<file path="src/rtl/control_unit_mc.sv">
// Multicycle control unit: DECODE/EXEC/MEM/WB sequencing with memory timeout and illegal-opcode trap.
// Optional CU_FASTBRANCH_EN resolves BEQ/BNE in DECODE (2-cycle branches).
module control_unit_mc #(
  parameter int OPW      = 5,
  parameter int ALUW     = 3,
  parameter int WAIT_MAX = 15
) (
  input  logic            CLK,
  input  logic            RST,
  input  logic            INSTR_VALID,
  output logic            INSTR_ACK,
  input  logic [OPW-1:0]  OPCODE,
  input  logic [ALUW-1:0] ALUOP,
  input  logic            ZERO,
  input  logic            MEM_READY,
  input  logic            CLR_TRAP,
  output logic            WE,
  output logic            DataInputS,
  output logic            DataInputON,
  output logic            OpbSelect,
  output logic            RWrite,
  output logic            Branch,
  output logic            SelectMem,
  output logic            R2S,
  output logic [ALUW-1:0] ALUSignal,
  output logic            PC_EN,
  output logic            BUSY,
  output logic            ILLEGAL,
  output logic            TIMEOUT
);
  localparam int CW = (WAIT_MAX < 2) ? 1 : $clog2(WAIT_MAX);
  localparam logic [CW-1:0] CNT_LAST = CW'(WAIT_MAX - 1);

  localparam logic [OPW-1:0] OP_R    = OPW'(0);
  localparam logic [OPW-1:0] OP_LDR  = OPW'(1);
  localparam logic [OPW-1:0] OP_STR  = OPW'(2);
  localparam logic [OPW-1:0] OP_BEQ  = OPW'(3);
  localparam logic [OPW-1:0] OP_ADDI = OPW'(4);
  localparam logic [OPW-1:0] OP_BNE  = OPW'(5);
  localparam logic [ALUW-1:0] ALU_SUB = ALUW'(1);

  typedef enum logic [2:0] {S_IDLE, S_DECODE, S_EXEC, S_MEM, S_WB, S_TRAP} state_t;

  state_t          state;
  logic [OPW-1:0]  ir_op;
  logic [ALUW-1:0] ir_aluop;
  logic [4:0]      dec_ctl;   // {DataInputS,DataInputON,OpbSelect,SelectMem,R2S}
  logic [ALUW-1:0] dec_alu;
  logic [CW-1:0]   cnt;
  logic            illegal_q, timeout_q;

  logic            d_legal;
  logic [4:0]      d_ctl;
  logic [ALUW-1:0] d_alu;
  logic            is_ld, is_st, is_br, taken, act;

  always_comb begin
    d_legal = 1'b1;
    d_ctl   = '0;
    d_alu   = '0;
    case (ir_op)
      OP_R:    begin d_ctl = 5'b11000; d_alu = ir_aluop; end
      OP_LDR:  d_ctl = 5'b01110;
      OP_STR:  d_ctl = 5'b10100;
      OP_BEQ:  begin d_ctl = 5'b11001; d_alu = ALU_SUB; end
      OP_ADDI: d_ctl = 5'b11100;
      OP_BNE:  begin d_ctl = 5'b11001; d_alu = ALU_SUB; end
      default: d_legal = 1'b0;
    endcase
  end

  assign is_ld = (ir_op == OP_LDR);
  assign is_st = (ir_op == OP_STR);
  assign is_br = (ir_op == OP_BEQ) || (ir_op == OP_BNE);
  assign taken = ((ir_op == OP_BEQ) && ZERO) || ((ir_op == OP_BNE) && !ZERO);
  assign act   = (state == S_EXEC) || (state == S_MEM) || (state == S_WB);

  // State decodes from async-reset flops, so RST clears outputs immediately;
  // ACK is also masked so an offer held during reset is not seen as accepted.
  assign INSTR_ACK = (state == S_IDLE) && INSTR_VALID && !RST;
  assign BUSY      = (state != S_IDLE);
  assign WE        = (state == S_MEM) && is_st;
  assign RWrite    = (state == S_WB);
  assign ILLEGAL   = illegal_q;
  assign TIMEOUT   = timeout_q;
  assign {DataInputS, DataInputON, OpbSelect, SelectMem, R2S} = act ? dec_ctl : 5'b0;

  always_comb begin
    ALUSignal = act ? dec_alu : '0;
`ifdef CU_FASTBRANCH_EN
    if (state == S_DECODE && is_br) ALUSignal = ALU_SUB;
    Branch = (state == S_DECODE) && taken;
    PC_EN  = ((state == S_DECODE) && is_br) ||
             ((state == S_MEM) && is_st && MEM_READY) || (state == S_WB);
`else
    Branch = (state == S_EXEC) && taken;
    PC_EN  = ((state == S_EXEC) && is_br) ||
             ((state == S_MEM) && is_st && MEM_READY) || (state == S_WB);
`endif
  end

  always_ff @(posedge CLK or posedge RST) begin
    if (RST) begin
      state     <= S_IDLE;
      ir_op     <= '0;
      ir_aluop  <= '0;
      dec_ctl   <= '0;
      dec_alu   <= '0;
      cnt       <= '0;
      illegal_q <= 1'b0;
      timeout_q <= 1'b0;
    end else begin
      case (state)
        S_IDLE: if (INSTR_VALID) begin
          ir_op    <= OPCODE;
          ir_aluop <= ALUOP;
          state    <= S_DECODE;
        end
        S_DECODE: if (!d_legal) begin
          illegal_q <= 1'b1;
          state     <= S_TRAP;
        end else begin
          dec_ctl <= d_ctl;
          dec_alu <= d_alu;
`ifdef CU_FASTBRANCH_EN
          state   <= is_br ? S_IDLE : S_EXEC;
`else
          state   <= S_EXEC;
`endif
        end
        S_EXEC: if (is_ld || is_st) begin
          cnt   <= '0;
          state <= S_MEM;
        end else begin
          state <= is_br ? S_IDLE : S_WB;
        end
        // Ready in the last allowed cycle takes priority over the timeout.
        S_MEM: if (MEM_READY) begin
          state <= is_ld ? S_WB : S_IDLE;
        end else if (cnt == CNT_LAST) begin
          timeout_q <= 1'b1;
          state     <= S_TRAP;
        end else begin
          cnt <= cnt + CW'(1);
        end
        S_WB: state <= S_IDLE;
        S_TRAP: if (CLR_TRAP) begin
          illegal_q <= 1'b0;
          timeout_q <= 1'b0;
          state     <= S_IDLE;
        end
        default: state <= S_IDLE;
      endcase
    end
  end
endmodule
</file>
<file path="config.mk">
export PLATFORM = ihp-sg13g2
export DESIGN_NAME = control_unit_mc
export DESIGN_NICKNAME = d
export VERILOG_FILES = /design/src/rtl/control_unit_mc.sv
export SDC_FILE = /design/constraint.sdc
export NUM_CORES = 1
export LEC_CHECK = 0
export BUFFER_PORTS_ARGS = -buffer_cell sg13g2_buf_2
export CAP_MARGIN = 10
export CORE_ASPECT_RATIO = 0.9
export CORE_UTILIZATION = 50
export CTS_BUF_LIST = sg13g2_buf_4 sg13g2_buf_8
export DETAILED_ROUTE_END_ITERATION = 6
export PLACE_DENSITY = 0.74
export SLEW_MARGIN = 10
export SYNTH_ARGS = -nofsm -noshare
export SYNTH_HDL_FRONTEND = slang
export SYNTH_SLANG_ARGS = --single-unit
export TNS_END_PERCENT = 50
</file>
<file path="constraint.sdc">
create_clock -name CLK -period 1.2 [get_ports CLK]
set_clock_uncertainty 0.15 [all_clocks]
set_input_delay 0.06 -clock CLK [delete_from_list [all_inputs] [get_ports CLK]]
set_output_delay 0.06 -clock CLK [all_outputs]
set_load 0.005 [all_outputs]
</file>
Word-level counts from Yosys, hierarchy flattened
Cells that the tools add are included.

word-level totals
  memories kept = 0
  word-level logic and storage cells = 83
  output and inout port bits = 16
  bits in read-only memories = 0
  bits of input ports = 14
  bits in latches = 0
  RAM bits = 0
  register bits after elaboration = 25

operators by class
  muxes and demuxes = 24
  order comparisons = 0
  add/subtract/negate cells = 1
  divide/modulo/power cells = 0
  multiply operators = 0
  equality and inequality tests = 19
  reductions and logical operators = 31
  shift operators = 0
  bitwise logic cells = 0

operator list
  cell                   number
  $mux W3                9
  $pmux W5 S5            1
  $pmux W3 S5            1
  $mux W4                3
  $eq A5 B2 Y1 const B   2
  $eq A5 B3 Y1 const B   2
  $ne A2 B2 Y1 const B   5
  $logic_and A1 B1 Y1    8
  $pmux W4 S2            1
  $reduce_and A4 Y1      2
  $logic_or A1 B1 Y1     7
  $eq A3 B2 Y1 const B   2
  $eq A3 B3 Y1 const B   2
  $pmux W3 S2            1
  $reduce_and A3 Y1      2
  $reduce_bool A2 Y1     3
  $reduce_or A6 Y1       1
  $eq A5 B1 Y1 const B   1
  $logic_not A5 Y1       1
  $mux W1                5
  $mux W5                1
  $add A4 B1 Y4 const B  1
  $eq A4 B4 Y1 const B   1
  $ne A2 B1 Y1 const B   2
  8 further kinds        11

Depth between registers and ports, before layout
Gate-level depths: netlist (run 1).

  depth after elaboration = 5
  gate-level depth with buffers = 5
  mapped depth without buffers = 4

Worst setup path after synthesis (run 1)
No wires, ideal clock.

  path type = reg-to-reg
  from = reg state[0]
  to = reg dec_ctl[1]
  data arrival time = 0.762 ns
  library setup time = 0.119 ns
  required time = 0.931 ns
  clock period less this slack = 1.031 ns
  stages on the path, launching flop included = 5
  path slack = 0.169 ns
  buffers on the path = 1
  cells stage by stage = dfrbpq_1 > nor2b_1 > nand4_1 > buf_4 > a21o_1

on the way
  longest elaborated chain between the ends = 2

ends and longest elaborated chain
  what                                RTL line  source
  from (decl)                         44        state_t state;
  from (signal assigned)              135       state <= is_br ? S_IDLE : S_WB;
  from (signal assigned)              139       state <= is_ld ? S_WB : S_IDLE;
  $eq A3 B1 Y1                        113       case (state)
  $reduce_and A2 Y1 (no source line)  n/a
  to (signal assigned)                123       dec_ctl <= d_ctl;
  to (decl)                           47        logic [4:0] dec_ctl;

No other way between the ends.
A chain may end at the register's enable or synchronous reset.

Worst setup path after layout (run 1)
  from = reg ir_op[4]
  to = reg dec_ctl[1]

on the way
  longest elaborated chain between the ends = 4
  elaborated cells between the ends (all ways) = 11
  classes of those cells = 5 x eq/ne; 2 x mux; 4 x reduce/logical

ends and longest elaborated chain
  what                                  RTL line  source
  from (decl)                           45        logic [OPW-1:0] ir_op;
  from (signal assigned)                105       ir_op <= '0;
  from (signal assigned)                115       ir_op <= OPCODE;
  $eq A5 B1 Y1 (tied with other cells)  61        case (ir_op)
  $reduce_or A6 Y1 (no source line)     n/a
  $mux W1                               61
  $reduce_and A2 Y1 (no source line)    n/a

Parallel ways exist; a longest one is shown, timed or not.

==> results.md, run 1 <==
- Register clock-pin slew on the reported worst setup and hold paths: 50 ps
- Number of nets with antenna violations after routing: 0
- RSZ-0062 raised after global routing: yes
- Utilization of the core after routing: 68.8%
- Fmax: 846 MHz
- Well tap count: 0
- Critical Path Fanout Max: 5
- Data arrival time of the worst path: 1110 ps
- Clock root buffer: sg13g2_buf_4
- Synth Register Bits: 25
- Die area: 11200 µm²
- Max Buffers Root-to-Sink: 2
- Share of the synthesized area in the top cell type: 49.1%
- Cell variety after synth: 27
- Detailed Route Iter0 Violations: 74
- HPWL Detailed: 3.60 mm
- Critical Path Source Type: register
- Detailed-route DRC error count: 0
- Total Negative Setup Slacks: 0 ps
- Io pins: 30
- Antenna fix cells: 0
- Hold violation total from the final report: 0
- Worst-Margin Slew: 289 ps
- Cells after Synth: 154
- Peak ir drop on the vdd network: 0.00588 V
- Number of buffers added by the clock tree synthesis step: 5
- Fin crit period: 1180 ps
- Via count of the first global-routing pass: 1271
- Max-capacitance violation count: 0
- Static leakage: 114 nW
- Post-synthesis sequential area ratio: 49.1%
- Post-layout net count: 237
- Fin Hold WS: 72.0 ps
- H-tree depth: 2
- P&R area growth vs syn: 31.1%
- Synthesis warning total: 1
- Post-synth top flop: sg13g2_dfrbpq_1
- IO buf count: 29
- TritonCTS clock tree: done
- Power per unit of standard cell area: 1110 nW/µm²
- Core region area: 4750 µm²
- Clock latency at the later pin of the worst-skew pair: 190 ps
- Cell with the most instances after synthesis: sg13g2_dfrbpq_1
- Final Max Tran Viols: 0
- Leading cell types by total area after synthesis: sg13g2_dfrbpq_1, sg13g2_mux2_1, sg13g2_and2_1
- Share of cells above drive strength 1: 28.1%
- Vias post-DR: 1314
- Pin count of the biggest net entering global routing: 9
- Die Height: 102 µm
- Classification of the worst-slack hold path: in2async
- Class of the most critical setup path: reg2reg
- Cell types with the highest counts after synthesis: sg13g2_dfrbpq_1, sg13g2_nand2_1, sg13g2_and2_1, sg13g2_inv_1
- Normalized max-slew margin: 88.5%
- Sink Count: 25
- Total routing usage reported by global routing: 6.20%
- Overall overflow remaining after global route: 0
- Syn_nets: 168
- Average cell area after synthesis: 16.2 µm²
- Row count: 17
- Fill cell total of the finished layout: 233
- Crit end category: register
- Wire length of the first global-routing pass: 7.88 mm
- Post-synthesis cell type with the largest combined area: sg13g2_dfrbpq_1
- Number of optimization iterations in the first detailed-route pass: 4
- GP Congestion: 0.480
- Total detailed-routing wirelength: 5.04 mm
- Initial antenna violation count: 0
- Outcome: complete, no violations
- Wirelength per Cell: 22.5 µm
- Final setup fails: 0
- WP data required: 1120 ps
- Portion of the clock cycle consumed by the worst path in the final layout: 98.5%
- Die extent in x: 109 µm
- Max-fanout violation count: 0
- Initial core utilization: 52.5%
- Via-to-Cell Ratio: 5.87
- Netlist Area Pre-Place: 2490 µm²
-- metrics by stage --
stage / instances / area, µm² / total power [mW] / worst slack [ps]
final: 224 / 3270 / 3.62 / 17.8
after global routing: 224 / 3270 / 3.84 / -83.2
after CTS: 213 / 3110 / 3.37 / 13.8
after detailed placement: 192 / 2790 / 2.95 / 57.4
after global placement: 192 / 2790 / 2.91 / 87.6
after floorplan: 154 / 2490 / 2.61 / 169
-- layer usage --
metal / vias up / routed length, µm / part of all wire (%) / track usage [%]
Metal1: 683 / - / - / -
Metal4: 0 / 165 / 3.3 / 0
Metal5: - / 0 / 0 / 0
Metal2: 590 / 2730 / 54 / 16.0
Metal3: 41 / 2140 / 43 / 9.66
-- cell type report --
type                            count  area [µm²]  share of cell area, %
Inverter                           12        65.3                   2.00
Clock buffer                        5        72.6                   2.22
Multi-Input combinational cell    110        1160                   35.6
Sequential cell                    25        1230                   37.8
Clock inverter                      3        16.3                  0.500
Timing Repair Buffer               69         717                   21.9
-- flip-flops by register name, summed over array words and instances (netlist names) --
signal	flops
ir_aluop	3
dec_alu	3
ir_op	5
cnt	4
state	3
TIMEOUT	1
ILLEGAL	1
dec_ctl	5
-- worst max-delay path: stages (launching register included) --
cell and delay [ps]:
sg13g2_dfrbpq_1 210, sg13g2_nor2_2 80, sg13g2_buf_2 120, sg13g2_nand3_1 140
sg13g2_nor4_1 230, sg13g2_a21o_1 130
-- timing repair --
item,in CTS,in global routing
hold buffers,10,0
endpoints found under the setup margin,12,20
pin swaps,4,11
setup buffers,3,11
endpoints found under the hold margin,12,0
resized for setup,10,15
-- power by group --
part           switching [mW]  total [mW]  internal [mW]
logic                   0.725        1.48          0.756
clock network           0.184       0.346          0.162
registers               0.192        1.79           1.60
-- cells by family (layout without fill, tap and decap cells) --
kind of cell,count (synthesis),count (layout),synth area share [%]
AND/OR/NAND/NOR,72,72,25.8
multiplexers,8,8,5.82
buffers and inverters,19,89,6.19
XOR/XNOR,5,5,2.91
flip-flops,25,25,49.1
AO/OA/AOI/OAI,25,25,10.1
-- worst paths after layout --
| check | slack [ps] | cells after the start | start | endpoint |
|---|---|---|---|---|
| max | 20 | 5 | ir_op[4] | dec_ctl[1] |
| min | 70 | 2 | RST | ir_op[2] |
| max reg2reg | 20 | 5 | ir_op[4] | dec_ctl[1] |
| min reg2reg | 140 | 2 | dec_alu[2] | dec_alu[2] |
| max in group asynchronous | 540 | 3 | RST | dec_ctl[0] |
| min in group CLK | 80 | 5 | MEM_READY | cnt[1] |
-- cell usage in the layout, fill, tap and decap left out --
cell,instances
sg13g2_a22oi_1,5
sg13g2_or2_1,1
sg13g2_dfrbpq_2,5
sg13g2_and4_2,1
sg13g2_nand3_1,6
sg13g2_buf_2,35
sg13g2_and3_1,1
sg13g2_nor3_1,3
sg13g2_xor2_1,5
sg13g2_nand2_1,11
sg13g2_o21ai_1,11
sg13g2_inv_1,15
sg13g2_a21oi_1,5
sg13g2_mux2_1,8
sg13g2_buf_4,9
sg13g2_buf_8,2
sg13g2_dlygate4sd3_1,10
sg13g2_or2_2,1
sg13g2_nor3_2,2
sg13g2_nor4_2,1
sg13g2_nand2b_2,1
sg13g2_and2_1,12
sg13g2_nor2b_1,4
sg13g2_nor4_1,2
sg13g2_nor2b_2,1
sg13g2_nand2b_1,4
sg13g2_nand4_1,6
sg13g2_a21o_1,3
sg13g2_dfrbpq_1,20
sg13g2_nor2_1,9
sg13g2_nand2_2,2
sg13g2_nand3b_1,1
sg13g2_a221oi_1,1
sg13g2_buf_1,18
sg13g2_nor2_2,3
Power figures use the tool's default switching activity.
==> run 2, diff against run 1 <==
--- a/config.mk
+++ b/config.mk
@@ -11,7 +11,7 @@
 export CORE_UTILIZATION = 50
 export CTS_BUF_LIST = sg13g2_buf_4 sg13g2_buf_8
 export DETAILED_ROUTE_END_ITERATION = 6
-export PLACE_DENSITY = 0.74
+export PLACE_DENSITY = 0.78
 export SLEW_MARGIN = 10
 export SYNTH_ARGS = -nofsm -noshare
 export SYNTH_HDL_FRONTEND = slang
==> constraint.sdc (replaced) <==
create_clock -name CLK -period 1.04 [get_ports CLK]
set_clock_uncertainty 0.15 [all_clocks]
set_input_delay 0.208 -clock CLK [delete_from_list [all_inputs] [get_ports CLK]]
set_output_delay 0.208 -clock CLK [all_outputs]
set_load 0.005 [all_outputs]
==> results.md, run 2 (synthesis results as in run 1) <==
- Outcome: finished with violations
- Failing checks: negative setup slack
- RSZ-0062 raised after global routing: yes
- Die extent in x: 109 µm (unchanged)
- Core region area: 4750 µm² (unchanged)
- Classification of the worst-slack hold path: in2reg
- Pin count of the biggest net entering global routing: 9 (unchanged)
- GP Congestion: 0.481 (+0.15%)
- Worst-Margin Slew: 264 ps (-24.4 ps)
- Most common cell after layout, fill and taps aside: sg13g2_buf_1
- Row count: 17 (unchanged)
- Antenna fix cells: 0 (unchanged)
- Biggest regs: dec_ctl: 5 flops, ir_op: 5 flops, cnt: 4 flops
- Terminus of the critical flop-to-flop path: dec_alu[1]
- Initial core utilization: 52.5% (unchanged)
- Class of the most critical setup path: reg2out
- Clock latency at the later pin of the worst-skew pair: 200 ps (about the same)
- # hold bufs at CTS: 0 (-10)
- Critical Path Fanout Max: 4 (-1)
- Hold path startpoint: ALUOP[0]
- Number of optimization iterations in the first detailed-route pass: 4 (unchanged)
- Detailed Route Iter0 Violations: 164 (+120%)
- Most frequent cells in the layout: sg13g2_buf_1, sg13g2_buf_2, sg13g2_dfrbpq_1, sg13g2_inv_1
- Total Negative Setup Slacks: -6200 ps (-6200 ps)
- Max-fanout violation count: 0 (unchanged)
- Crit end category: output pin
- Power per unit of standard cell area: 1390 nW/µm² (+26%)
- Peak ir drop on the vdd network: 0.0279 V (+380%)
- Post-layout net count: 270 (+14%)
- Fmax: 744 MHz
- Overall overflow remaining after global route: 0 (unchanged)
- Flop-to-flop setup slack: -190 ps (-210 ps)
- Max Buffers Root-to-Sink: 2 (unchanged)
- HPWL Detailed: 4.27 mm (+19%)
- Static leakage: 99.4 nW (-13%)
- Fin crit period: 1340 ps
- TritonCTS clock tree: done
- Number of nets with antenna violations after routing: 0 (unchanged)
- Normalized max-slew margin: 89.5% (+0.97 points)
- Hold violation total from the final report: 0 (unchanged)
- Die area: 11200 µm² (unchanged)
- Well tap count: 0 (unchanged)
- Share of cells above drive strength 1: 37.7% (+9.6 points)
- Via-to-Cell Ratio: 6.28 (+7.0%)
- Wire length of the first global-routing pass: 9.81 mm (+24%)
- Wirelength per Cell: 27.4 µm (+22%)
- WP data required: 680 ps (-440 ps)
- Max-capacitance violation count: 0 (unchanged)
- Cell count of the worst reg-to-reg path: 6 (+1)
- Register clock-pin slew on the reported worst setup and hold paths: 50 ps (about the same)
- Portion of the clock cycle consumed by the worst path in the final layout: 129%
- Worst Setup Slack, final: -305 ps (-323 ps)
- Initial antenna violation count: 0 (unchanged)
- Total detailed-routing wirelength: 7.03 mm (+40%)
- Data arrival time of the worst path: 990 ps (-120 ps)
- Sink Count: 25 (unchanged)
- Vias post-DR: 1613 (+23%)
- Total routing usage reported by global routing: 7.94% (+1.7 points)
- Via count of the first global-routing pass: 1498 (+18%)
- Worst min-delay path endpoint: ir_aluop[0]
- Startpoint of the lowest-slack register-to-register path: state[0]
- Hold-critical path depth: 2
- Die Height: 102 µm (unchanged)
- H-tree depth: 2 (unchanged)
- Final setup fails: 39 (+39)
- Detailed-route DRC error count: 0 (unchanged)
- P&R area growth vs syn: 49.6%
- Final Max Tran Viols: 0 (unchanged)
- Count of placed standard cells including taps: 224 (+17%)
- Final Instance Count excl. Fillers: 257 (+15%)
- Critical Path Source Type: register
- IO buf count: 29 (unchanged)
- Number of buffers added by the clock tree synthesis step: 5 (unchanged)
- Clock root buffer: sg13g2_buf_4
- Io pins: 30 (unchanged)
==> run 2: what timing repair did <==
action	4_1_cts	5_1_grt
resized for setup	29	37
setup endpoints to repair	38	39
pin swaps	17	23
setup buffers	18	12
==> run 2: final cells by class <==
type	count	area, µm²
fill	184	1020
sequential	25	1230
clock buffer	5	72.6
inverter	12	68.9
timing repair buffer	102	1090
clock inverter	3	16.3
multi-input combinational	110	1240
==> run 2: layer usage <==
layer	track usage (%)	vias to the layer above	routed length [µm]	share of wire [%]
Metal1	-	753	-	-
Metal2	21.0	748	3570	51
Metal3	11.1	112	2740	39
Metal4	1.25	0	718	10
Metal5	0	-	0	0
==> run 2: worst max-delay path by stage <==
stage,from,endpoint,depth (start not counted)
after detailed placement,ir_op[1],state[0],5
after CTS,ir_op[2],PC_EN,5
after global placement,state[0],dec_ctl[1],4
after global routing,ir_op[1],PC_EN,5
final,ir_op[1],PC_EN,5
after floorplan,ir_op[1],PC_EN,5
==> run 2: report_power, final <==
group          total [mW]  switching [mW]  internal (mW)
combinational        2.74            1.26           1.49
sequential           2.05           0.203           1.85
clock               0.399           0.212          0.186
==> run 2: per-stage QoR <==
step                total power [mW]  setup WS [ps]  util, %  cell area [µm²]  hold WS, ps
finish                          5.19           -305     78.5             3730         50.8
global route                    5.46           -366     78.5             3730         34.3
CTS                             4.52           -244     71.8             3410         47.4
global placement                3.62          -60.6     64.5             3060          123
detailed placement              3.74           -107     64.5             3060          128
floorplan                       3.06         -0.772        -             2520          111
==> run 2: critical path: stages (launching register included) <==
cell,delay (ps)
sg13g2_dfrbpq_2,220
sg13g2_xor2_1,160
sg13g2_nand2_2,90
sg13g2_o21ai_1,120
sg13g2_a21o_1,130
sg13g2_buf_2,80
==> run 3, diff against run 2 <==
--- a/config.mk
+++ b/config.mk
@@ -8,11 +8,12 @@
 export BUFFER_PORTS_ARGS = -buffer_cell sg13g2_buf_2
 export CAP_MARGIN = 10
 export CORE_ASPECT_RATIO = 0.9
-export CORE_UTILIZATION = 50
+export CORE_UTILIZATION = 51
 export CTS_BUF_LIST = sg13g2_buf_4 sg13g2_buf_8
 export DETAILED_ROUTE_END_ITERATION = 6
-export PLACE_DENSITY = 0.78
-export SLEW_MARGIN = 10
+export PLACE_DENSITY = 0.79
+export RECOVER_POWER = 100
+export SLEW_MARGIN = 0
 export SYNTH_ARGS = -nofsm -noshare
 export SYNTH_HDL_FRONTEND = slang
 export SYNTH_SLANG_ARGS = --single-unit
==> results.md, run 3 (synthesis results as in run 1) <==
- P&R area growth vs syn: 46.6%
- Biggest regs: dec_ctl: 5 flops, ir_op: 5 flops, cnt: 4 flops
- Io pins: 30 (unchanged)
- Cell count of the worst reg-to-reg path: 11 (+5)
- Flop-to-flop setup slack: -320 ps (-130 ps)
- Hold violation total from the final report: 0 (unchanged)
- Most common cell after layout, fill and taps aside: sg13g2_buf_1
- Via count of the first global-routing pass: 1537 (+2.6%)
- Initial core utilization: 53.2% (+0.69 points)
- Power per unit of standard cell area: 1400 nW/µm² (+0.14%)
- H-tree depth: 2 (unchanged)
- Critical Path Fanout Max: 5 (+1)
- Register clock-pin slew on the reported worst setup and hold paths: 50 ps (about the same)
- Sink Count: 25 (unchanged)
- Post-layout net count: 276 (+2.2%)
- Worst-Margin Slew: 240 ps (-24.2 ps)
- Crit end category: output pin
- Static leakage: 98.7 nW (-0.79%)
- Die area: 11000 µm² (-1.3%)
- Most frequent cells in the layout: sg13g2_buf_1, sg13g2_buf_2, sg13g2_dfrbpq_1, sg13g2_inv_1
- Endpoint of the worst setup timing path: Branch
- Via-to-Cell Ratio: 6.29 (+0.26%)
- Antenna fix cells: 0 (unchanged)
- Most Frequent Cell on Critical Path: sg13g2_buf_2
- IO buf count: 29 (unchanged)
- Final setup fails: 38 (-2.6%)
- HPWL Detailed: 4.26 mm (-0.36%)
- GP Congestion: 0.476 (-0.94%)
- Logic depth of the worst path, buffers included: 6 (+1)
- Vias post-DR: 1655 (+2.6%)
- Die extent in x: 109 µm (-0.67%)
- Fin Hold WS: 47.0 ps (-3.74 ps)
- Outcome: finished with violations
- TritonCTS clock tree: done
- Max-fanout violation count: 0 (unchanged)
- Number of buffers added by the clock tree synthesis step: 5 (unchanged)
- Total routing usage reported by global routing: 8.01% (+0.063 points)
- Number of nets with antenna violations after routing: 0 (unchanged)
- Cell class contributing the biggest share of worst-path delay: buffers and inverters
- Failing checks: negative setup slack
- Number of optimization iterations in the first detailed-route pass: 4 (unchanged)
- Detailed Route Iter0 Violations: 251 (+53%)
- Combinational power share: 51.7% (-1.1 points)
- Initial antenna violation count: 0 (unchanged)
- Delay of the slowest cell on the worst path: 220 ps (about the same)
- Critical Path Source Type: register
- Portion of the clock cycle consumed by the worst path in the final layout: 133% (+3.9 points)
- Share of cells above drive strength 1: 36.1% (-1.6 points)
- Die Height: 101 µm (-0.65%)
- Wire length of the first global-routing pass: 9.84 mm (+0.22%)
- Fill cell total of the finished layout: 172 (-6.5%)
- Worst Setup Slack, final: -345 ps (-40.4 ps)
- Startpoint of the lowest-slack register-to-register path: ir_op[1]
- Peak ir drop on the vdd network: 0.0147 V (-48%)
- Switching portion of total power: 33.2% (+0.94 points)
- Normalized max-slew margin: 90.4% (+0.96 points)
- Data arrival time of the worst path: 1030 ps (+40 ps)
- Place WS: -88.2 ps (+18.8 ps)
- Classification of the worst-slack hold path: in2reg
- Detailed-route DRC error count: 0 (unchanged)
- Wirelength per Cell: 26.7 µm (-2.6%)
- WP data required: 680 ps (about the same)
- Class of the most critical setup path: reg2out
- Fmax: 722 MHz (-2.9%)
- Core region area: 4690 µm² (-1.3%)
- Terminus of the critical flop-to-flop path: dec_ctl[0]
- Overall overflow remaining after global route: 0 (unchanged)
- Max-capacitance violation count: 0 (unchanged)
- Pin count of the biggest net entering global routing: 9 (unchanged)
- Cell Chain, Critical Path: buf_2 > buf_1 > nor2b_2 > a21oi_2 > nor4_2 > buf_2
- Total detailed-routing wirelength: 7.01 mm (-0.31%)
- Switching component of the power: 1.69 mW (+1.0%)
- Power Internal: 3.41 mW (-3.2%)
- # hold bufs at CTS: 0 (unchanged)
- Worst path slowest cell: sg13g2_dfrbpq_2
- Row count: 17 (unchanged)
- Fin crit period: 1390 ps (+40.4 ps)
- Max Buffers Root-to-Sink: 2 (unchanged)
- Reg power frac: 40.5% (+1.0 points)
- Clock latency at the later pin of the worst-skew pair: 200 ps (about the same)
- Crit path buffers/inverters: 3 (+2)
- Well tap count: 0 (unchanged)
- Final Max Tran Viols: 0 (unchanged)
- RSZ-0062 raised after global routing: yes
- Critical path launch point: ir_op[1]
- Clock root buffer: sg13g2_buf_4
- Clk network pwr share: 7.8% (about the same)
==> run 3: power by group through the flow <==
stage / clock (mW) / sequential (mW) / combinational (mW)
after floorplan: 0 / 1.99 / 1.07
after detailed placement: 0 / 2.05 / 1.63
final: 0.396 / 2.06 / 2.64
after CTS: 0.405 / 2.05 / 2.08
after global placement: 0 / 2.02 / 1.57
after global routing: 0.438 / 2.10 / 2.84
==> run 3: area by class of cell <==
| class | instances | area [µm²] | area share [%] |
|---|---|---|---|
| multi-input combinational | 110 | 1260 | 34.5 |
| sequential | 25 | 1230 | 33.8 |
| timing repair buffer | 108 | 1000 | 27.4 |
| clock buffer | 5 | 72.6 | 1.99 |
| inverter | 12 | 68.9 | 1.89 |
| clock inverter | 3 | 16.3 | 0.447 |
==> run 3: through the flow <==
stage                     power, mW  TNS (ps)  std cells  utilization (%)  area, µm²
after floorplan                3.06    -0.772        154                -       2520
after global placement         3.59     -1370        220             64.4       3020
after detailed placement       3.68     -2000        220             64.4       3020
after CTS                      4.53     -3760        253             73.7       3460
after global routing           5.38     -8940        263             77.9       3650
final                          5.10     -6710        263             77.9       3650
==> run 3: layer usage <==
metal / routed length, µm / part of all wire (%) / vias up / track usage (%)
Metal2: 3390 / 48 / 765 / 21.7
Metal3: 2810 / 40 / 129 / 10.8
Metal1: - / - / 761 / -
Metal4: 808 / 12 / 0 / 1.21
Metal5: 0 / 0 / - / 0
==> run 3: timing repair <==
item,4_1_cts,5_1_grt
gates resized for setup,36,26
endpoints found under the setup margin,38,39
setup buffers,26,18
pin swaps,25,19
==> run 3: worst min-delay path by stage <==
stage	slack [ps]	from	cells past startpoint	to
finish	50	OPCODE[2]	2	ir_op[2]
CTS	40	OPCODE[2]	2	ir_op[2]
global route	40	OPCODE[2]	2	ir_op[2]
floorplan	110	dec_alu[1]	2	dec_alu[1]
detailed placement	130	dec_ctl[0]	2	dec_ctl[0]
global placement	120	dec_alu[0]	2	dec_alu[0]
